This design was run with modified .lib files in place of the original ASAP7 PDK's. Gate delays, capacitances and power were changed (see the excerpt below), so these are not the results of the original ASAP7. The PDK's .lef, .gds and wire RC files are unchanged.

===== config.mk =====
export PLATFORM = asap7
export DESIGN_NAME = led_pwm_blink_mmio_flat
export DESIGN_NICKNAME = d
export VERILOG_FILES = /design/src/rtl/led_pwm_blink_mmio_if.sv /design/src/rtl/led_pwm_blink_mmio.sv /design/src/flat_wrapper.sv
export SDC_FILE = /design/constraint.sdc
export NUM_CORES = 1
export LEC_CHECK = 0
export ABC_CLOCK_PERIOD_IN_PS = 460
export BC_NLDM_LIB_FILES = /design/modified/asap7sc7p5t_AO_RVT_FF_nldm_211120.lib /design/modified/asap7sc7p5t_INVBUF_RVT_FF_nldm_220122.lib /design/modified/asap7sc7p5t_OA_RVT_FF_nldm_211120.lib /design/modified/asap7sc7p5t_SIMPLE_RVT_FF_nldm_211120.lib /design/modified/asap7sc7p5t_SEQ_RVT_FF_nldm_220123.lib
export BUFFER_PORTS_ARGS = -buffer_cell BUFx2_ASAP7_75t_R
export CAP_MARGIN = 40
export CELL_PAD_IN_SITES_DETAIL_PLACEMENT = 1
export CELL_PAD_IN_SITES_GLOBAL_PLACEMENT = 1
export CORE_MARGIN = 1
export CORE_UTILIZATION = 42
export CORNER = BC
export DETAILED_ROUTE_END_ITERATION = 8
export PLACE_DENSITY_LB_ADDON = 0.1
export SKIP_LAST_GASP = 1
export SYNTH_ARGS = -nofsm -noshare
export SYNTH_HDL_FRONTEND = slang
export SYNTH_HIERARCHICAL = 1
export SYNTH_MINIMUM_KEEP_SIZE = 0
export SYNTH_SLANG_ARGS = --single-unit

===== constraint.sdc =====
# times in ps, capacitances in fF
create_clock -name clk -period 460 [get_ports clk]
set_clock_uncertainty 10 [all_clocks]
set_input_delay 23 -clock clk [delete_from_list [all_inputs] [get_ports clk]]
set_output_delay 23 -clock clk [all_outputs]
set_load 1 [all_outputs]

===== src/rtl/led_pwm_blink_mmio_if.sv =====
// CPU memory-bus bundle for the LED conditioner's single control word.
//   memAddress   : byte address from the CPU
//   memWriteData : write data, big-endian lanes
//   memWrite     : write strobe
//   byteMask     : lane enables, [0]->[31:24] .. [3]->[7:0]
//   memReadData  : registered read data, 0 when the address is not ours
interface led_pwm_blink_mmio_if;
  logic [31:0] memAddress;
  logic [31:0] memWriteData;
  logic        memWrite;
  logic [3:0]  byteMask;
  logic [31:0] memReadData;

  modport master (output memAddress, memWriteData, memWrite, byteMask,
                  input  memReadData);
  modport slave  (input  memAddress, memWriteData, memWrite, byteMask,
                  output memReadData);
endinterface


===== src/rtl/led_pwm_blink_mmio.sv =====
// LED conditioner sitting behind the GPIO block. Each active-low request is
// dimmed by an 8-bit PWM compare and gated by a shared blink phase, then
// registered onto the board pin.
//   clk, rst_n          : clock, async active-low reset
//   bus (slave)         : CTRL word access, see led_pwm_blink_mmio_if
//   ledr_n_in/ledg_n_in : GPIO requests, 0 = on
//   ledr_n/ledg_n       : LED pins, 0 = lit
// CTRL: [7:0] DUTY_R, [15:8] DUTY_G, [23:16] BLINK_HALF, [24] PWM_EN.

// One LED channel: compare, gate and register.
module led_pwm_blink_mmio_chan (
  input  logic       clk,
  input  logic       rst_n,
  input  logic       req_n,
  input  logic       phase,
  input  logic       pwm_en,
  input  logic [7:0] duty,
  input  logic [7:0] pwm_cnt,
  output logic       led_n
);
  logic lit;
  // DUTY=0 never lights; DUTY=255 misses only pwm_cnt=255.
  assign lit = ~req_n & phase & (~pwm_en | (pwm_cnt < duty));

  always_ff @(posedge clk or negedge rst_n)
    if (!rst_n) led_n <= 1'b1;
    else        led_n <= ~lit;
endmodule

module led_pwm_blink_mmio #(
  parameter logic [31:0] BASE_MEMORY = 32'hFFFF_FFE0,
  parameter logic [31:0] TOP_MEMORY  = 32'hFFFF_FFE3,
  parameter int          PRESCALE    = 1
) (
  input  logic                 clk,
  input  logic                 rst_n,
  led_pwm_blink_mmio_if.slave  bus,
  input  logic                 ledr_n_in,
  input  logic                 ledg_n_in,
  output logic                 ledr_n,
  output logic                 ledg_n
);
  localparam int NUM_LANES = 2;
  localparam int PW        = (PRESCALE > 1) ? $clog2(PRESCALE) : 1;
  localparam logic [PW-1:0] PRE_LAST = PW'(PRESCALE - 1);

  logic [24:0]   ctrl_q;
  logic [PW-1:0] pre_cnt;
  logic [7:0]    pwm_cnt, blink_cnt;
  logic          blink_phase;
  logic          in_range, wr_en, restart, tick, period_end;
  logic [7:0]    blink_half;

  assign in_range   = (bus.memAddress >= BASE_MEMORY) && (bus.memAddress <= TOP_MEMORY);
  assign wr_en      = in_range & bus.memWrite;
  // A write touching byte lane 2 restarts the whole timebase from an ON phase.
  assign restart    = wr_en & bus.byteMask[2];
  assign tick       = (pre_cnt == PRE_LAST);
  assign period_end = tick & (pwm_cnt == 8'hFF);
  assign blink_half = ctrl_q[23:16];

  // Reserved write bits are dropped on the floor.
  logic unused_wdata;
  assign unused_wdata = &{1'b0, bus.memWriteData[31:25]};

  // CTRL register, big-endian lanes; reserved bits never stored.
  always_ff @(posedge clk or negedge rst_n)
    if (!rst_n) ctrl_q <= '0;
    else if (wr_en) begin
      if (bus.byteMask[0]) ctrl_q[24]    <= bus.memWriteData[24];
      if (bus.byteMask[1]) ctrl_q[23:16] <= bus.memWriteData[23:16];
      if (bus.byteMask[2]) ctrl_q[15:8]  <= bus.memWriteData[15:8];
      if (bus.byteMask[3]) ctrl_q[7:0]   <= bus.memWriteData[7:0];
    end

  // Read returns pre-write contents; 0 out of range so the bus can OR slaves.
  always_ff @(posedge clk or negedge rst_n)
    if (!rst_n)        bus.memReadData <= '0;
    else if (in_range) bus.memReadData <= {7'b0, ctrl_q};
    else               bus.memReadData <= '0;

  always_ff @(posedge clk or negedge rst_n)
    if (!rst_n)       pre_cnt <= '0;
    else if (restart) pre_cnt <= '0;
    else if (tick)    pre_cnt <= '0;
    else              pre_cnt <= pre_cnt + 1'b1;

  always_ff @(posedge clk or negedge rst_n)
    if (!rst_n)       pwm_cnt <= '0;
    else if (restart) pwm_cnt <= '0;
    else if (tick)    pwm_cnt <= pwm_cnt + 8'd1;

  always_ff @(posedge clk or negedge rst_n)
    if (!rst_n) begin
      blink_cnt   <= '0;
      blink_phase <= 1'b1;
    end else if (restart || blink_half == 8'd0) begin
      blink_cnt   <= '0;
      blink_phase <= 1'b1;
    end else if (period_end) begin
      if (blink_cnt == blink_half - 8'd1) begin
        blink_cnt   <= '0;
        blink_phase <= ~blink_phase;
      end else begin
        blink_cnt   <= blink_cnt + 8'd1;
      end
    end

  // Lane 0 = red, lane 1 = green.
  logic [NUM_LANES-1:0]      req_n, led_q;
  logic [NUM_LANES-1:0][7:0] duty;
  assign req_n = {ledg_n_in, ledr_n_in};
  assign duty  = {ctrl_q[15:8], ctrl_q[7:0]};

  for (genvar i = 0; i < NUM_LANES; i++) begin : g_chan
    led_pwm_blink_mmio_chan u_chan (
      .clk     (clk),
      .rst_n   (rst_n),
      .req_n   (req_n[i]),
      .phase   (blink_phase),
      .pwm_en  (ctrl_q[24]),
      .duty    (duty[i]),
      .pwm_cnt (pwm_cnt),
      .led_n   (led_q[i])
    );
  end

  assign ledr_n = led_q[0];
  assign ledg_n = led_q[1];
endmodule


===== src/flat_wrapper.sv =====
// flat-port wrapper written by rule: the top's interface ports become plain ports
module led_pwm_blink_mmio_flat 
#(
  parameter logic [31:0] BASE_MEMORY = 32'hFFFF_FFE0,
  parameter logic [31:0] TOP_MEMORY  = 32'hFFFF_FFE3,
  parameter int          PRESCALE    = 1
)
  (clk, rst_n, ledr_n_in, ledg_n_in, ledr_n, ledg_n, bus_memAddress, bus_memWriteData, bus_memWrite, bus_byteMask, bus_memReadData);
  led_pwm_blink_mmio_if bus_i ();
  input  logic clk;
  input  logic rst_n;
  input  logic ledr_n_in;
  input  logic ledg_n_in;
  output logic ledr_n;
  output logic ledg_n;
  input wire logic [$bits(bus_i.memAddress)-1:0] bus_memAddress;
  input wire logic [$bits(bus_i.memWriteData)-1:0] bus_memWriteData;
  input wire logic [$bits(bus_i.memWrite)-1:0] bus_memWrite;
  input wire logic [$bits(bus_i.byteMask)-1:0] bus_byteMask;
  output wire logic [$bits(bus_i.memReadData)-1:0] bus_memReadData;
  assign bus_i.memAddress = bus_memAddress;
  assign bus_i.memWriteData = bus_memWriteData;
  assign bus_i.memWrite = bus_memWrite;
  assign bus_i.byteMask = bus_byteMask;
  assign bus_memReadData = bus_i.memReadData;
  led_pwm_blink_mmio #(.BASE_MEMORY(BASE_MEMORY), .TOP_MEMORY(TOP_MEMORY), .PRESCALE(PRESCALE)) u_core (.clk(clk), .rst_n(rst_n), .bus(bus_i), .ledr_n_in(ledr_n_in), .ledg_n_in(ledg_n_in), .ledr_n(ledr_n), .ledg_n(ledg_n));
endmodule

===== asap7_excerpts/config.mk =====
# Excerpt of asap7/config.mk
# A value set with ?= is a default, which the design's own settings replace.
export DONT_USE_CELLS          = *x1p*_ASAP7* *xp*_ASAP7*
export DONT_USE_CELLS          += SDF* ICG*
export IO_PLACER_H             ?= M4
export IO_PLACER_V             ?= M5
export PLACE_DENSITY ?= 0.60
export MIN_ROUTING_LAYER       ?= M2
export MIN_CLK_ROUTING_LAYER   ?= M4
export MAX_ROUTING_LAYER       ?= M7

===== asap7_excerpts/tech.lef =====
# Excerpt of asap7/lef/asap7_tech_1x_201209.lef
LAYER M2
  TYPE ROUTING ;
  DIRECTION HORIZONTAL ;
  WIDTH 0.018 ;
  PITCH 0.045 0.036 ;
END M2
LAYER M3
  TYPE ROUTING ;
  DIRECTION VERTICAL ;
  PITCH 0.036 ;
  WIDTH 0.018 ;
END M3
LAYER M4
  TYPE ROUTING ;
  DIRECTION HORIZONTAL ;
  PITCH 0.048 ;
  WIDTH 0.024 ;
END M4
LAYER M5
  TYPE ROUTING ;
  DIRECTION VERTICAL ;
  PITCH 0.048 ;
  WIDTH 0.024 ;
END M5
LAYER M6
  TYPE ROUTING ;
  DIRECTION HORIZONTAL ;
  PITCH 0.064 ;
  WIDTH 0.032 ;
END M6
LAYER M7
  TYPE ROUTING ;
  DIRECTION VERTICAL ;
  PITCH 0.064 ;
  WIDTH 0.032 ;
  TYPE ROUTING ;
  DIRECTION VERTICAL ;
END M7
# Excerpt of asap7/lef/asap7sc7p5t_28_R_1x_220121a.lef
SITE asap7sc7p5t
  CLASS CORE ;
  SIZE 0.054 BY 0.270 ;
END asap7sc7p5t

===== asap7_excerpts/setRC.tcl =====
# Excerpt of asap7/setRC.tcl
# Resistance in kohm and capacitance in fF, per um of wire. Final timing uses extracted values instead.
set_layer_rc -layer M2 -resistance 4.62311E-02 -capacitance 1.84542E-01
set_layer_rc -layer M3 -resistance 3.63251E-02 -capacitance 1.53955E-01
set_layer_rc -layer M4 -resistance 2.03083E-02 -capacitance 1.89434E-01
set_layer_rc -layer M5 -resistance 1.93005E-02 -capacitance 1.71593E-01
set_layer_rc -layer M6 -resistance 1.18619E-02 -capacitance 1.76146E-01
set_layer_rc -layer M7 -resistance 1.25311E-02 -capacitance 1.47030E-01
set_wire_rc -signal -resistance 3.23151E-02 -capacitance 1.73323E-01
set_wire_rc -clock -resistance 5.13971E-02 -capacitance 1.44549E-01

===== asap7_excerpts/modified/cells.lib =====
/* modified .lib: these are not the original PDK's values */
/* Excerpt of the modified library that the flow read. It holds, for a selection of cell families,
   the type with the most instances after synthesis of the first run. Some cells of the worst setup
   path after layout of the first run are included. Delay tables are given for some arcs of that
   path, cut to the rows and columns near its slews and loads. Further tables are examples, with
   their first few index points only. All files have the units and conditions of the first.
   Everything else is left out. */
/* /design/modified/asap7sc7p5t_AO_RVT_FF_nldm_211120.lib (modified) */
library (asap7sc7p5t_AO_RVT_FF_nldm_211120) {
  delay_model : table_lookup;
  capacitive_load_unit (1,ff);
  leakage_power_unit : "1pW";
  time_unit : "1ps";
  voltage_unit : "1V";
  input_threshold_pct_fall : 50;
  input_threshold_pct_rise : 50;
  nom_voltage : 0.77;
  output_threshold_pct_fall : 50;
  output_threshold_pct_rise : 50;
  slew_lower_threshold_pct_fall : 10;
  slew_lower_threshold_pct_rise : 10;
  slew_upper_threshold_pct_fall : 90;
  slew_upper_threshold_pct_rise : 90;
  lu_table_template (delay_template_7x7_x1) {
    variable_1 : input_net_transition;
    variable_2 : total_output_net_capacitance;
  }
  cell (AO21x1_ASAP7_75t_R) {
    area : 0.08748;
    leakage_power () {
      value : 196.016;
    }
    pin (Y) {
      direction : output;
      function : "(A1 * A2) + (B)";
      max_capacitance : 46.08;
      timing () {
        related_pin : "A2";
        timing_sense : positive_unate;
        timing_type : combinational;
        cell_fall (delay_template_7x7_x1) {
          index_1 ("20, 40");
          index_2 ("2.88, 5.76, 11.52");
          values ( \
            "41.7905, 54.0901, 77.961", \
            "48.52, 61.0885, 85.0842" \
          );
        }
      }
    }
    pin (A1) {
      direction : input;
      capacitance : 0.644808;
      rise_capacitance : 0.644808;
      fall_capacitance : 0.636061;
    }
    pin (A2) {
      direction : input;
      capacitance : 0.65954;
      rise_capacitance : 0.65954;
      fall_capacitance : 0.659361;
    }
    pin (B) {
      direction : input;
      capacitance : 0.659842;
      rise_capacitance : 0.651891;
      fall_capacitance : 0.659842;
    }
  }
}
/* /design/modified/asap7sc7p5t_INVBUF_RVT_FF_nldm_220122.lib (modified) */
library (asap7sc7p5t_INVBUF_RVT_FF_nldm_211120) {
  lu_table_template (delay_template_7x7_x1) {
    variable_1 : input_net_transition;
    variable_2 : total_output_net_capacitance;
  }
  power_lut_template (power_template_7x7_x1) {
    variable_1 : input_transition_time;
    variable_2 : total_output_net_capacitance;
  }
  cell (BUFx2_ASAP7_75t_R) {
    area : 0.0729;
    leakage_power () {
      value : 128.728;
    }
    pin (Y) {
      direction : output;
      function : "A";
      max_capacitance : 92.16;
      timing () {
        related_pin : "A";
        timing_sense : positive_unate;
        timing_type : combinational;
        cell_rise (delay_template_7x7_x1) {
          index_1 ("5, 10, 20");
          index_2 ("1.44, 2.88");
          values ( \
            "18.4795, 21.81", \
            "20.7, 24.0219", \
            "24.6351, 27.9363" \
          );
        }
      }
    }
    pin (A) {
      direction : input;
      capacitance : 0.640517;
      rise_capacitance : 0.640517;
      fall_capacitance : 0.640144;
    }
  }
  cell (INVx1_ASAP7_75t_R) {
    area : 0.04374;
    leakage_power () {
      value : 67.8417;
    }
    pin (Y) {
      direction : output;
      function : "!A";
      max_capacitance : 46.08;
      timing () {
        related_pin : "A";
        timing_sense : negative_unate;
        timing_type : combinational;
        cell_rise (delay_template_7x7_x1) {
          index_1 ("5, 10");
          index_2 ("0.72, 1.44");
          values ( \
            "6.84692, 9.45037", \
            "8.79538, 11.6673" \
          );
        }
      }
      internal_power () {
        related_pin : "A";
        rise_power (power_template_7x7_x1) {
          index_1 ("5, 10, 20");
          index_2 ("0.72, 1.44, 2.88");
          values ( \
            "0.129575, 0.13345, 0.13663", \
            "0.124758, 0.12709, 0.129451", \
            "0.126441, 0.127352, 0.128112" \
          );
        }
      }
    }
    pin (A) {
      direction : input;
      capacitance : 0.813622;
      rise_capacitance : 0.813577;
      fall_capacitance : 0.813622;
    }
  }
}
/* /design/modified/asap7sc7p5t_OA_RVT_FF_nldm_211120.lib (modified) */
library (asap7sc7p5t_OA_RVT_FF_nldm_211120) {
  lu_table_template (delay_template_7x7_x1) {
    variable_1 : input_net_transition;
    variable_2 : total_output_net_capacitance;
  }
  cell (OA21x2_ASAP7_75t_R) {
    area : 0.10206;
    leakage_power () {
      value : 188.245;
    }
    pin (Y) {
      direction : output;
      function : "(A1 * B) + (A2 * B)";
      max_capacitance : 92.16;
    }
    pin (A1) {
      direction : input;
      capacitance : 0.562705;
      rise_capacitance : 0.555209;
      fall_capacitance : 0.562705;
    }
    pin (A2) {
      direction : input;
      capacitance : 0.590126;
      rise_capacitance : 0.590126;
      fall_capacitance : 0.590063;
    }
    pin (B) {
      direction : input;
      capacitance : 0.579052;
      rise_capacitance : 0.579052;
      fall_capacitance : 0.572619;
    }
  }
  cell (OAI21x1_ASAP7_75t_R) {
    area : 0.11664;
    pin (Y) {
      direction : output;
      function : "(!A1 * !A2) + (!B)";
      max_capacitance : 46.08;
      timing () {
        related_pin : "A2";
        timing_sense : negative_unate;
        timing_type : combinational;
        cell_rise (delay_template_7x7_x1) {
          index_1 ("40, 80, 160");
          index_2 ("0.72, 1.44, 2.88");
          values ( \
            "25.2122, 30.2598, 39.0896", \
            "32.7321, 38.9844, 49.8786", \
            "44.3726, 52.2435, 65.7195" \
          );
        }
      }
    }
    pin (A1) {
      direction : input;
      capacitance : 1.12768;
      rise_capacitance : 1.12768;
      fall_capacitance : 1.11468;
    }
    pin (A2) {
      direction : input;
      capacitance : 0.981817;
      rise_capacitance : 0.980625;
      fall_capacitance : 0.981817;
    }
    pin (B) {
      direction : input;
      capacitance : 1.25479;
      rise_capacitance : 1.25423;
      fall_capacitance : 1.25479;
    }
  }
}
/* /design/modified/asap7sc7p5t_SIMPLE_RVT_FF_nldm_211120.lib (modified) */
library (asap7sc7p5t_SIMPLE_RVT_FF_nldm_250407) {
  lu_table_template (delay_template_7x7) {
    variable_1 : input_net_transition;
    variable_2 : total_output_net_capacitance;
  }
  power_lut_template (power_template_7x7) {
    variable_1 : input_transition_time;
    variable_2 : total_output_net_capacitance;
  }
  cell (AND3x1_ASAP7_75t_R) {
    area : 0.08748;
    cell_leakage_power : 87.0511;
    leakage_power () {
      value : 87.0511;
    }
    pin (Y) {
      direction : output;
      function : "(A * B * C)";
      max_capacitance : 46.08;
      timing () {
        related_pin : "A";
        timing_sense : positive_unate;
        timing_type : combinational;
        cell_rise (delay_template_7x7) {
          index_1 ("5, 10, 20");
          index_2 ("0.72, 1.44, 2.88");
          values ( \
            "24.8533, 28.8926, 35.79", \
            "26.8347, 30.8515, 37.7382", \
            "30.7622, 34.8001, 41.7085" \
          );
        }
      }
      internal_power () {
        related_pin : "C";
        rise_power (power_template_7x7) {
          index_1 ("5, 10");
          index_2 ("0.72, 1.44");
          values ( \
            "0.470762, 0.483547", \
            "0.456881, 0.469528" \
          );
        }
      }
    }
    pin (A) {
      direction : input;
      capacitance : 0.54879;
      rise_capacitance : 0.548034;
      fall_capacitance : 0.54879;
    }
    pin (B) {
      direction : input;
      capacitance : 0.514455;
      rise_capacitance : 0.514455;
      fall_capacitance : 0.505072;
    }
    pin (C) {
      direction : input;
      capacitance : 0.54215;
      rise_capacitance : 0.54215;
      fall_capacitance : 0.532122;
    }
  }
  cell (MAJx2_ASAP7_75t_R) {
    area : 0.13122;
    cell_leakage_power : 146.945;
    leakage_power () {
      value : 146.945;
    }
    pin (Y) {
      direction : output;
      function : "(A * B) + (A * C) + (B * C)";
      max_capacitance : 92.16;
      timing () {
        related_pin : "A";
        timing_sense : positive_unate;
        timing_type : combinational;
        cell_rise (delay_template_7x7) {
          index_1 ("5, 10");
          index_2 ("1.44, 2.88");
          values ( \
            "33.1567, 38.2865", \
            "36.0384, 41.1602" \
          );
        }
      }
    }
    pin (A) {
      direction : input;
      capacitance : 0.580878;
      rise_capacitance : 0.580878;
      fall_capacitance : 0.580609;
    }
    pin (B) {
      direction : input;
      capacitance : 1.10062;
      rise_capacitance : 1.09089;
      fall_capacitance : 1.10062;
    }
    pin (C) {
      direction : input;
      capacitance : 0.947813;
      rise_capacitance : 0.945569;
      fall_capacitance : 0.947813;
    }
  }
  cell (NAND2x1_ASAP7_75t_R) {
    area : 0.08748;
    cell_leakage_power : 87.6274;
    leakage_power () {
      value : 87.6274;
    }
    pin (Y) {
      direction : output;
      function : "(!A) + (!B)";
      max_capacitance : 46.08;
      timing () {
        related_pin : "A";
        timing_sense : negative_unate;
        timing_type : combinational;
        cell_rise (delay_template_7x7) {
          index_1 ("5, 10");
          index_2 ("0.72, 1.44, 2.88");
          values ( \
            "12.9507, 16.2945, 22.7943", \
            "15.6879, 19.0517, 25.5958" \
          );
        }
      }
    }
    pin (A) {
      direction : input;
      capacitance : 1.24083;
      rise_capacitance : 1.24083;
      fall_capacitance : 1.20211;
    }
    pin (B) {
      direction : input;
      capacitance : 1.24263;
      rise_capacitance : 1.24078;
      fall_capacitance : 1.24263;
    }
  }
  cell (NOR2x1_ASAP7_75t_R) {
    area : 0.08748;
    cell_leakage_power : 50.4602;
    leakage_power () {
      value : 50.4602;
    }
    pin (Y) {
      direction : output;
      function : "(!A * !B)";
      max_capacitance : 46.08;
      timing () {
        related_pin : "A";
        timing_sense : negative_unate;
        timing_type : combinational;
        cell_fall (delay_template_7x7) {
          index_1 ("20, 40, 80, 160");
          index_2 ("1.44, 2.88, 5.76");
          values ( \
            "18.1434, 23.4686, 32.9534", \
            "23.4461, 30.3668, 41.6548", \
            "30.4741, 39.6112, 54.4211", \
            "40.0704, 51.9184, 71.4643" \
          );
        }
      }
    }
    pin (A) {
      direction : input;
      capacitance : 1.19838;
      rise_capacitance : 1.15803;
      fall_capacitance : 1.19838;
    }
    pin (B) {
      direction : input;
      capacitance : 1.21461;
      rise_capacitance : 1.21461;
      fall_capacitance : 1.21245;
    }
  }
  cell (OR2x2_ASAP7_75t_R) {
    area : 0.08748;
    cell_leakage_power : 233.89;
    leakage_power () {
      value : 233.89;
    }
    pin (Y) {
      direction : output;
      function : "(A) + (B)";
      max_capacitance : 92.16;
    }
    pin (A) {
      direction : input;
      capacitance : 0.694684;
      rise_capacitance : 0.679428;
      fall_capacitance : 0.694684;
    }
    pin (B) {
      direction : input;
      capacitance : 0.692171;
      rise_capacitance : 0.692171;
      fall_capacitance : 0.69148;
    }
  }
  cell (OR3x1_ASAP7_75t_R) {
    area : 0.08748;
    pin (Y) {
      direction : output;
      function : "(A) + (B) + (C)";
      max_capacitance : 46.08;
      timing () {
        related_pin : "C";
        timing_sense : positive_unate;
        timing_type : combinational;
        cell_fall (delay_template_7x7) {
          index_1 ("40, 80, 160");
          index_2 ("2.88, 5.76");
          values ( \
            "55.5201, 68.5656", \
            "62.862, 76.1894", \
            "75.227, 88.9077" \
          );
        }
      }
    }
    pin (A) {
      direction : input;
      capacitance : 0.790971;
      rise_capacitance : 0.790971;
      fall_capacitance : 0.789485;
    }
    pin (B) {
      direction : input;
      capacitance : 0.741956;
      rise_capacitance : 0.727767;
      fall_capacitance : 0.741956;
    }
    pin (C) {
      direction : input;
      capacitance : 0.781984;
      rise_capacitance : 0.766127;
      fall_capacitance : 0.781984;
    }
  }
  cell (TIEHIx1_ASAP7_75t_R) {
    area : 0.04374;
    cell_leakage_power : 1.93726;
    leakage_power () {
      value : 1.93726;
    }
    pin (H) {
      direction : output;
      function : "1";
    }
  }
  cell (XNOR2x2_ASAP7_75t_R) {
    area : 0.16038;
    cell_leakage_power : 293.293;
    leakage_power () {
      value : 293.293;
    }
    pin (Y) {
      direction : output;
      function : "(A * B) + (!A * !B)";
      max_capacitance : 92.16;
      timing () {
        related_pin : "A";
        timing_sense : non_unate;
        timing_type : combinational;
        cell_rise (delay_template_7x7) {
          index_1 ("5, 10");
          index_2 ("1.44, 2.88");
          values ( \
            "23.6382, 26.2231", \
            "24.9554, 27.5464" \
          );
        }
      }
    }
    pin (A) {
      direction : input;
      capacitance : 1.04977;
      rise_capacitance : 1.04356;
      fall_capacitance : 1.04977;
    }
    pin (B) {
      direction : input;
      capacitance : 0.98391;
      rise_capacitance : 0.98391;
      fall_capacitance : 0.89067;
    }
  }
}
/* /design/modified/asap7sc7p5t_SEQ_RVT_FF_nldm_220123.lib (modified) */
library (asap7sc7p5t_SEQ_RVT_FF_nldm_220123) {
  lu_table_template (delay_template_7x7) {
    variable_1 : input_net_transition;
    variable_2 : total_output_net_capacitance;
  }
  power_lut_template (passive_power_template_7x1) {
    variable_1 : input_transition_time;
  }
  cell (DFFASRHQNx1_ASAP7_75t_R) {
    area : 0.37908;
    leakage_power () {
      value : 293.633;
    }
    pin (QN) {
      direction : output;
      function : "IQN";
      max_capacitance : 46.08;
      timing () {
        related_pin : "CLK";
        timing_sense : non_unate;
        timing_type : rising_edge;
        cell_fall (delay_template_7x7) {
          index_1 ("10, 20, 40, 80");
          index_2 ("2.88, 5.76");
          values ( \
            "65.1976, 78.1986", \
            "68.9838, 81.9855", \
            "74.5695, 87.5818", \
            "82.0105, 95.0168" \
          );
        }
      }
    }
    pin (CLK) {
      direction : input;
      capacitance : 0.483026;
      rise_capacitance : 0.483026;
      fall_capacitance : 0.48284;
      internal_power () {
        when : "(!D * !RESETN * !SETN * !QN)";
        rise_power (passive_power_template_7x1) {
          index_1 ("5, 10");
          values ( \
            "0.344535, 0.33955" \
          );
        }
      }
    }
    pin (D) {
      direction : input;
      capacitance : 0.598492;
      rise_capacitance : 0.598492;
      fall_capacitance : 0.595691;
    }
    pin (RESETN) {
      direction : input;
      capacitance : 0.770793;
      rise_capacitance : 0.770793;
      fall_capacitance : 0.768291;
    }
    pin (SETN) {
      direction : input;
      capacitance : 1.11788;
      rise_capacitance : 1.11563;
      fall_capacitance : 1.11788;
    }
    ff (IQN,IQNN) {
      clear : "!SETN";
      clocked_on : "CLK";
      next_state : "!D";
      preset : "!RESETN";
    }
  }
}

# results with the modified .lib
# Word level (Yosys, flattened, before mapping)

Index checks and enable logic that the tools add are counted.

Register bits after elaboration: 70
Word-level logic and storage cells: 59

Add/subtract/negate cells: 4
Magnitude comparators: 4
Equal/unequal tests: 3
Mux-type cells: 11
Bitwise operators: 16
Reduce and logical (&&, ||, !) cells: 10

Operator list:

| cell                                                      | number |
|---|---|
| two-way mux 8 bit                                         | 5 |
| greater-or-equal comparator 32 bit, second input constant | 1 |
| less-or-equal comparator 32 bit, second input constant    | 1 |
| two-way mux 25 bit                                        | 1 |
| adder 8 x 1 -> 8 bit, second input constant               | 2 |
| less-than comparator 8 bit                                | 2 |
| AND reduction 2 bit                                       | 5 |
| equality test 8 bit                                       | 1 |
| equality test 8 bit, second input constant                | 1 |
| zero test 8 bit                                           | 1 |
| subtractor 8 x 1 -> 8 bit, second input constant          | 1 |
| AND 1 bit                                                 | 7 |
| NOT 1 bit                                                 | 7 |
| two-way mux 1 bit                                         | 5 |
| nonzero test 2 bit                                        | 2 |
| inequality test 2 bit, second input constant              | 1 |
| OR 1 bit                                                  | 2 |
| adder 1 bit, second input constant                        | 1 |
| logical AND 1 bit                                         | 1 |
| logical OR 1 bit                                          | 1 |

# Longest topological paths before layout

Gate-level depths: netlist of the first run.

Depth in word-level cells: 7
Depth in mapped cells: 9
Gate-level depth less buffers: 7

# By module

The synthesis of the first run kept the hierarchy.

Modules (own cells, without submodules):

| module                  | instances | cells an instance | area each (sq um) | seq. area each (sq um) |
|---|---|---|---|---|
| led_pwm_blink_mmio      | 1         | 328               | 47.531            | 25.398 |
| led_pwm_blink_mmio_chan | 2         | 34                | 3.412             | 0.379 |

# Least setup slack after synthesis of the first run

Ideal clock, no wire load.

Path kind: register -> register
Start: register u_core.pwm_cnt[1]
End: register u_core.blink_cnt[5]
Library setup time: 20.9 ps
Arrival: 368.1 ps
Required time: 429.1 ps
Setup slack: 61.0 ps
Cell stages (with the launch flop): 8
Buffers on the path: 0
Clock period less this slack: 399.0 ps
Cells stage by stage: DFFASRHQNx1 > OR5x1 > OR3x1 > NOR2x1 > NOR2x1 > AO21x1 > OAI21x1 > OA211x2

Cells in the longest elaborated chain, start to end: 3

RTL lines:

| what                                | line                      | source |
|---|---|---|
| start: declaration                  | led_pwm_blink_mmio.sv:49  | `logic [7:0] pwm_cnt, blink_cnt;` |
| start signal: assignment            | led_pwm_blink_mmio.sv:91  | `else if (tick) pwm_cnt <= pwm_cnt + 8'd1;` |
| equality test 8 bit                 | led_pwm_blink_mmio.sv:59  | `assign period_end = tick & (pwm_cnt == 8'hFF);` |
| AND 1 bit                           | led_pwm_blink_mmio.sv:59  |  |
| nonzero test 2 bit (no source line) | -                         |  |
| end signal: assignment              | led_pwm_blink_mmio.sv:105 | `blink_cnt <= blink_cnt + 8'd1;` |
| end: declaration                    | led_pwm_blink_mmio.sv:49  |  |

Every way passes these cells.
A chain may end at the register's enable or synchronous reset.

# Final worst setup path of the first run

Ends and elaborated chain as after synthesis.

# Use of the excerpt's cells after synthesis of the first run

Instances and area:

| library cell                  | number | total area (sq um) |
|---|---|---|
| INVx1                         | 83     | 3.630 |
| DFFASRHQNx1                   | 69     | 26.157 |
| AND3x1                        | 46     | 4.024 |
| AO21x1                        | 32     | 2.799 |
| NAND2x1                       | 20     | 1.750 |
| NOR2x1                        | 19     | 1.662 |
| BUFx2                         | 15     | 1.094 |
| OA21x2                        | 14     | 1.429 |
| XNOR2x2                       | 13     | 2.085 |
| OR2x2                         | 7      | 0.612 |
| MAJx2                         | 4      | 0.525 |
| OR3x1                         | 4      | 0.350 |
| OAI21x1                       | 3      | 0.350 |
| TIEHIx1                       | 3      | 0.131 |
| types not in the excerpt (19) | 64     | 7.757 |
| total                         | 396    | 54.354 |

# Worst setup path after layout of the first run, arc by arc

Extracted parasitics: loads include the wires, and delays are computed at the effective capacitance, not at the whole load.

Path kind: register -> register
Clock arrival at the launching flip-flop: 70.3 ps

Arcs:

| library cell | arc       | transitions  | wire delay to the input (ps) | input transition (ps) | output load (fF) | cell delay (ps) | arrival at the output (ps) |
|---|---|---|---|---|---|---|---|
| DFFASRHQNx1  | CLK -> QN | rise -> fall | 0.0                          | 24.1                  | 3.51             | 72.8            | 143.2 |
| OR5x1        | D -> Y    | fall -> fall | 0.3                          | 41.5                  | 3.87             | 83.0            | 226.5 |
| OR3x1        | C -> Y    | fall -> fall | 0.5                          | 50.3                  | 3.39             | 59.5            | 286.5 |
| NOR2x1       | B -> Y    | fall -> rise | 0.6                          | 39.9                  | 3.16             | 30.1            | 317.1 |
| NOR2x1       | A -> Y    | rise -> fall | 0.6                          | 40.6                  | 3.34             | 32.2            | 349.9 |
| AO21x1       | A2 -> Y   | fall -> fall | 0.4                          | 38.6                  | 4.73             | 55.7            | 406.0 |
| OAI21x1      | A2 -> Y   | fall -> rise | 0.9                          | 50.8                  | 0.65             | 26.7            | 433.6 |
| OA211x2      | B -> Y    | rise -> rise | 0.1                          | 36.8                  | 0.70             | 46.4            | 480.1 |

Arrival: 480.1 ps
Required time: 506.2 ps
Setup slack: 26.1 ps

# results with the modified .lib
==> results of run 1 <==
-- stage by stage --
step / instances / hold WS [ps] / worst slack (ps) / cell area, um2
final: 718 / 4.20 / 26.1 / 73.0
after floorplan: 468 / -21.8 / 61.0 / 57.5
after CTS: 718 / 0.853 / 29.2 / 73.0
after detailed placement: 628 / 42.0 / 31.9 / 65.6
after global placement: 628 / 41.6 / 40.1 / 65.6
after global routing: 718 / 0.485 / 17.2 / 73.0
-- worst max-delay path by stage --
stage	end	slack [ps]
finish	u_core/blink_cnt[5]	26
global route	u_core/blink_cnt[5]	17
CTS	u_core/blink_cnt[5]	29
detailed placement	u_core/blink_cnt[5]	32
global placement	u_core/blink_cnt[5]	40
floorplan	u_core/blink_cnt[5]	61
-- metal layers --
metal  wire length, um  global-route usage  part of all wire
M2                 425               0.169              0.34
M3                 677               0.200              0.54
M4                  76              0.0254             0.060
M5                  82              0.0449             0.065
M6                   0                   0                 0
M7                   0                   0                 0
-- worst max-delay path, delay by kind of cell, from the launching register on --
family          cells  cell delay [ps]
flops               1               73
simple gates        4              205
compound gates      3              129
-- cell families after synthesis --
kind of cell               Yosys count  synth area share
and+or+nand+nor                    135             0.230
AOI/OAI and AO/OA                   61             0.115
buffers and inverters              100            0.0912
xor gates and xnor gates            23            0.0695
other                                4           0.00322
DFF                                 69             0.481
adders and majority gates            4           0.00966
-- cell type report --
cell class | count | share of cell area
flip-flops and latches | 69 | 0.359
multi-input cells | 223 | 0.316
tie cells | 76 | 0.0456
repair buffers | 169 | 0.170
well taps | 82 | 0.0328
inverters | 83 | 0.0498
clock buffers | 16 | 0.0274
-- layout by cell type, fill, tap and decap left out, drive strengths merged, types with 3 or more instances in the layout --
cell       instances
OR3                4
AND5               7
AND4              16
MAJ                4
TIELO              7
OR2                8
OAI21              3
AND3              46
OA21              14
XOR2               4
BUF              185
OA211              3
DFFASRHQN         69
NOR2              20
AND2              12
AO21              32
INV               83
XNOR2             19
TIEHI             69
NAND2             20
-- sequential cells by signal, indices dropped and copies added, names as in the netlist --
register,flops
u_core/g_chan.u_chan/led_n,2
u_core/blink_cnt,8
u_core/ctrl_q,25
u_core/bus.memReadData,25
u_core/pwm_cnt,8
u_core/blink_phase,1
-- power breakdown --
part / total (mW) / leakage (nW) / internal (mW) / switching (mW)
logic: 0.0392 / 50.6 / 0.0207 / 0.0185
clock network: 0.200 / 2.43 / 0.118 / 0.0821
registers: 0.146 / 11.5 / 0.146 / 0.000000328
total: 0.385 / 64.6 / 0.284 / 0.101
-- timing repair --
action	4_1_cts	5_1_grt
endpoints found under the hold margin	71	0
endpoints found under the setup margin	0	0
hold buffers	74	0
==> Implementation_results.wiki, run 1 <==
{| class="wikitable"
! Metric !! Value
|-
| Most area-hungry cell type in the Yosys netlist || DFFASRHQNx1
|-
| CTS H-Tree Depth || 3
|-
| Global-route wire length before repair || 2.02 mm
|-
| Cell chain of the critical path || OR5x1, OR3x1, NOR2x1, NOR2x1, AO21x1, OAI21x1, OA211x2
|-
| Synth Cell Area || ~54 um2
|-
| First drt pass iteration count || 3
|-
| DR vias/cell || 5.86
|-
| FF/Latch Area || 26.2 um2
|-
| Number of different library cells in the post-synthesis netlist || 33
|-
| Starting utilization of the core area || 0.433
|-
| Vias in the first global route || approximately 4400
|-
| Clock tree sinks || 69
|-
| Port-buffer cells || 90
|-
| Hold Path Sink || u_core/bus.memReadData[0]
|-
| Result of the run || complete, no violations
|-
| Biggest cell delay along the critical path || between 80 and 90 ps
|-
| Count of endpoints failing setup in the final report || 0
|-
| Worst endpoint data arrival time || just under 500 ps
|-
| Layout Area Growth over Synthesis || 34.2%
|-
| Worst reg-to-reg path cell count || 7
|-
| Pwr Density || approximately 5300 nW/um2
|-
| Main area contributors after synthesis || DFFASRHQNx1 48%, AND3x1 7.4%, INVx1 6.7%
|-
| Endpoints failing hold || 0
|-
| HPWL reported at the end of detailed placement || about 930 um
|-
| Highest attainable clock frequency || between 2000 and 2500 MHz
|-
| Synthesized area per cell || 0.137 um2
|-
| Share of the cycle needed by the critical path after routing || 0.943
|-
| VDD IR-drop max || 1.67 mV
|-
| Setup Fix Bufs, Post-CTS || 0
|-
| Pwr Total || around 0.38 mW
|-
| Number of placement rows || 41
|-
| Worst-margin pin slew || approximately 200 ps
|-
| Average detailed-routed wire length per instance || ~1.8 um
|-
| Setup slack, reg-to-reg || 26 ps
|-
| Crit Reg-Reg Endpoint || u_core/blink_cnt[5]
|-
| Leakage || 64.6 nW
|-
| First DRT Iteration DRCs || 78
|-
| Sequential fraction of the synthesis area || 0.481
|-
| Critical path capture point type || flop
|-
| Yosys synthesis warning count || 35
|-
| Clock transition at the register clock pins on the worst setup and hold paths after CTS || 24 ps
|-
| Die footprint || around 180 um2
|-
| Fraction of layout instances using a drive strength above 1 || 0.390
|-
| Class of the tightest hold or removal check || in -> reg
|-
| Critical Path Start || u_core/pwm_cnt[1]
|-
| GRT Total Usage || 0.0900
|-
| Max-cap check violation count || 0
|-
| Type of the worst setup path || reg -> reg
|-
| Reg-to-reg critical path startpoint || u_core/pwm_cnt[1]
|-
| Last weighted congestion value of the routability-driven placer || 0.553
|-
| Most numerous cell on the critical path || NOR2x1
|-
| Area of combinational cells with multiple inputs || 23.1 um2
|-
| Max transition margin || 0.387
|-
| Nets@finish || 704
|-
| Most common cell in the netlist || INVx1
|-
| Min-Delay Path Depth || 3
|-
| Master cell of the clock root buffer || BUFx4
|-
| Final sum of negative setup slack || 0 ps
|-
| Critical path's slowest cell || OR5x1
|-
| Source-to-sink clock delay at the later pin of the worst-skew pair || 70 ps
|-
| Final count of pins violating max slew || 0
|-
| Flip-flop and latch count after synthesis || 69
|-
| List of most frequent post-synthesis cells || 83 x INVx1, 69 x DFFASRHQNx1, 46 x AND3x1, 32 x AO21x1, 20 x NAND2x1
|-
| Fraction of synthesis flops using an asynchronous set or reset pin || 1.00
|-
| DIE WIDTH || 13.4 um
|-
| Maximum fanout along the worst path || 5
|-
| Flip-flop cell with the highest count after synthesis || DFFASRHQNx1
|-
| TritonCTS clock tree || done
|-
| ANT cells || 0
|-
| Via count || 4210
|-
| Number of buffers on the longest clock path || 2
|-
| PostCTS Resize Cnt || 0
|-
| Count of unresolved DRC violations after routing || 0
|-
| CTS buffer count || 9
|-
| Total of fill cells in the finished design || 983
|-
| Residual overflow from global routing || 0
|-
| Startpoint type of the worst setup path || flop
|-
| Chip height || 13.4 um
|-
| Count of boundary I/O pins || 107
|-
| Yosys top cell area share || 0.481
|-
| Data required, critical path || between 500 and 600 ps
|-
| Final Util || 0.581
|-
| Min-delay src || bus_memAddress[16]
|-
| Post-layout minimum cycle time || 434 ps
|-
| Total Wirelength || 1.26 mm
|-
| Core ar. || ~130 um2
|-
| RSZ-0062 raised after global routing || false
|-
| Post-route antenna net violation count || 0
|-
| Post-synthesis instance total || 396
|-
| Largest net degree at the start of global routing || 43
|}
No activity file was read; power rests on OpenSTA's default activity.
==> inputs of run 2 (changes only) <==
--- a/config.mk
+++ b/config.mk
@@ -8,7 +8,7 @@
 export ABC_CLOCK_PERIOD_IN_PS = 460
 export BC_NLDM_LIB_FILES = /design/modified/asap7sc7p5t_AO_RVT_FF_nldm_211120.lib /design/modified/asap7sc7p5t_INVBUF_RVT_FF_nldm_220122.lib /design/modified/asap7sc7p5t_OA_RVT_FF_nldm_211120.lib /design/modified/asap7sc7p5t_SIMPLE_RVT_FF_nldm_211120.lib /design/modified/asap7sc7p5t_SEQ_RVT_FF_nldm_220123.lib
 export BUFFER_PORTS_ARGS = -buffer_cell BUFx2_ASAP7_75t_R
-export CAP_MARGIN = 40
+export CAP_MARGIN = 0
 export CELL_PAD_IN_SITES_DETAIL_PLACEMENT = 1
 export CELL_PAD_IN_SITES_GLOBAL_PLACEMENT = 1
 export CORE_MARGIN = 1
==> constraint.sdc (replaced) <==
# times in ps, capacitances in fF
create_clock -name clk -period 460 [get_ports clk]
set_clock_uncertainty 10 [all_clocks]
set_input_delay 92 -clock clk [delete_from_list [all_inputs] [get_ports clk]]
set_output_delay 92 -clock clk [all_outputs]
set_load 1 [all_outputs]
# results with the modified .lib
==> Implementation_results.wiki, run 2 (synthesis gave the netlist of run 1 again) <==
{| class="wikitable"
! Metric !! Value
|-
| ANT cells || 0 (unchanged)
|-
| DIE WIDTH || 13.4 um (unchanged)
|-
| Data required, critical path || 503 ps (-4 ps)
|-
| First drt pass iteration count || 3 (unchanged)
|-
| Master cell of the clock root buffer || BUFx4
|-
| Critical path depth || 7 (unchanged)
|-
| CTS buffer count || 9 (unchanged)
|-
| Number of placement rows || 41 (unchanged)
|-
| Largest net degree at the start of global routing || 36 (-16%)
|-
| Largest delay contributor family on the critical path || simple AND/OR/NAND/NOR gates
|-
| Worst endpoint data arrival time || 476 ps (-5 ps)
|-
| Chip height || 13.4 um (unchanged)
|-
| Fraction of layout instances using a drive strength above 1 || 0.313 (-0.0767)
|-
| Min-delay src || bus_memWriteData[13]
|-
| Cell count after placement || 631 (+0.48%)
|-
| Post-placement worst setup slack || 18.5 ps (-13.4 ps)
|-
| Clock transition at the register clock pins on the worst setup and hold paths after CTS || 22 ps (-2 ps)
|-
| PostCTS Resize Cnt || 0 (unchanged)
|-
| HPWL reported at the end of detailed placement || 935 um (+0.42%)
|-
| Registers with the most flip-flops || u_core/bus.memReadData (25), u_core/ctrl_q (25)
|-
| Crit Reg-Reg Endpoint || u_core/blink_cnt[5]
|-
| Setup Fix Bufs, Post-CTS || 0 (unchanged)
|-
| Clock tree sinks || 69 (unchanged)
|-
| Final Non-Filler Cells || 647 (-9.9%)
|-
| Setup slack, reg-to-reg || 27 ps (about the same)
|-
| Worst Hold Slack || 33.8 ps (+29.6 ps)
|-
| Total Wirelength || 1.16 mm (-8.2%)
|-
| Final count of pins violating max slew || 0 (unchanged)
|-
| Post-layout minimum cycle time || 433 ps (-0.942 ps)
|-
| Worst-margin pin slew || 173 ps (-23.3 ps)
|-
| Nets@finish || 633 (-10%)
|-
| Biggest cell delay along the critical path || 83 ps (about the same)
|-
| Count of endpoints failing setup in the final report || 0 (unchanged)
|-
| Maximum fanout along the worst path || 5 (unchanged)
|-
| Cell chain of the critical path || OR5x1, OR3x1, NOR2x1, NOR2x1, AO21x1, OAI21x1, OA211x2
|-
| Vias in the first global route || 4027 (-8.0%)
|-
| Reg-to-reg critical path startpoint || u_core/pwm_cnt[1]
|-
| Layout Area Growth over Synthesis || 24.2%
|-
| Type of the worst setup path || reg -> reg
|-
| First DRT Iteration DRCs || 71 (-9.0%)
|-
| Final worst slack || 27.0 ps (+0.942 ps)
|-
| Critical path capture point type || flop
|-
| Startpoint type of the worst setup path || flop
|-
| Count of unresolved DRC violations after routing || 0 (unchanged)
|-
| Hold Path Sink || u_core/ctrl_q[13]
|-
| Die footprint || 179 um2 (unchanged)
|-
| Average detailed-routed wire length per instance || 1.79 um (+1.9%)
|-
| Global-route wire length before repair || 1.87 mm (-7.4%)
|-
| Min-Delay Path Depth || 2 (-1)
|-
| RSZ-0062 raised after global routing || false
|-
| DR vias/cell || 6.06 (+3.4%)
|-
| Worst reg-to-reg path cell count || 7 (unchanged)
|-
| Pwr Total || 0.345 mW (-10%)
|-
| Source-to-sink clock delay at the later pin of the worst-skew pair || 70 ps (about the same)
|-
| Pwr Density || 5110 nW/um2 (-3.0%)
|-
| Critical Path Start || u_core/pwm_cnt[1]
|-
| Starting utilization of the core area || 0.433 (unchanged)
|-
| M2 GRT Util || 0.157 (-0.0120)
|-
| Result of the run || complete, no violations
|-
| Max-cap check violation count || 0 (unchanged)
|-
| Cell area after layout || 67.5 um2 (-7.4%)
|-
| Via count || 3923 (-6.8%)
|-
| Leading cell types in the layout, fill and taps excluded || 94 x BUFx2, 83 x INVx1, 69 x DFFASRHQNx1, 69 x TIEHIx1, 46 x AND3x1
|-
| Endpoints failing hold || 0 (unchanged)
|-
| VDD IR-drop max || 1.98 mV (+18%)
|-
| Global-route track usage on M3 || 0.177 (-0.0237)
|-
| Port-buffer cells || 90 (unchanged)
|-
| Count of boundary I/O pins || 107 (unchanged)
|-
| CTS H-Tree Depth || 3 (unchanged)
|-
| Global routing M4 resource utilization || 0.0221 (-0.00334)
|-
| Critical path's slowest cell || OR5x1
|-
| Core ar. || 126 um2 (unchanged)
|-
| Commonest non-fill, non-tap cell in the layout || BUFx2
|-
| Residual overflow from global routing || 0 (unchanged)
|-
| Number of buffers on the longest clock path || 2 (unchanged)
|-
| TritonCTS clock tree || done
|-
| Final Util || 0.538 (-0.0432)
|-
| Leakage || 58.7 nW (-9.1%)
|-
| Most crowded layer after global routing || M3
|-
| Highest attainable clock frequency || 2310 MHz (+0.22%)
|-
| Class of the tightest hold or removal check || in -> reg
|-
| WP buf/inv || 0 (unchanged)
|-
| GRT Total Usage || 0.0830 (-0.00701)
|-
| Post-cts hold buffer count || 0 (-100%)
|-
| Total placed instance area || 65.8 um2 (+0.40%)
|-
| Max transition margin || 0.460 (+0.0727)
|-
| Share of the cycle needed by the critical path after routing || 0.941 (-0.00205)
|-
| Last weighted congestion value of the routability-driven placer || 0.540 (-2.3%)
|-
| Final sum of negative setup slack || 0 ps (unchanged)
|-
| Post-route antenna net violation count || 0 (unchanged)
|-
| Most numerous cell on the critical path || NOR2x1
|}
[run 2: cell types whose count changed in the layout (fill, tap and decap cells not counted)]
cell / previous run / this run
BUFx2: 164 / 94
BUFx3: 5 / 8
BUFx6f: 5 / 1
[run 2: area by class of cell]
cell class | instances | area [um2]
Tap cell | 82 | 2.39
Fill cell | 953 | 58.0
Tie cell | 76 | 3.32
Multi-Input combinational cell | 223 | 23.1
Timing Repair Buffer | 98 | 7.26
Clock buffer | 16 | 1.71
Sequential cell | 69 | 26.2
Inverter | 83 | 3.63
[run 2: how the worst max path moves through the flow]
stage                          endpoint  slack [ps]
floorplan             u_core/ctrl_q[20]          28
global placement      u_core/ctrl_q[20]          22
detailed placement    u_core/ctrl_q[21]          19
CTS                 u_core/blink_cnt[5]          28
global route        u_core/blink_cnt[5]          14
finish              u_core/blink_cnt[5]          27
[run 2: report_power, final]
group,leakage [nW],switching [mW],internal (mW),total [mW]
clock,1.91,0.0762,0.0960,0.172
sequential,11.5,0.000000330,0.146,0.146
combinational,45.2,0.0155,0.0121,0.0276
[run 2: layer usage]
| metal | vias up | part of all wire | wire length, um |
|---|---|---|---|
| M1 | 1518 | - | - |
| M2 | 2138 | 0.34 | 399 |
| M3 | 176 | 0.51 | 596 |
| M4 | 87 | 0.055 | 64 |
| M5 | 2 | 0.084 | 97 |
| M6 | 2 | 0 | 0 |
| M7 | - | 0 | 0 |
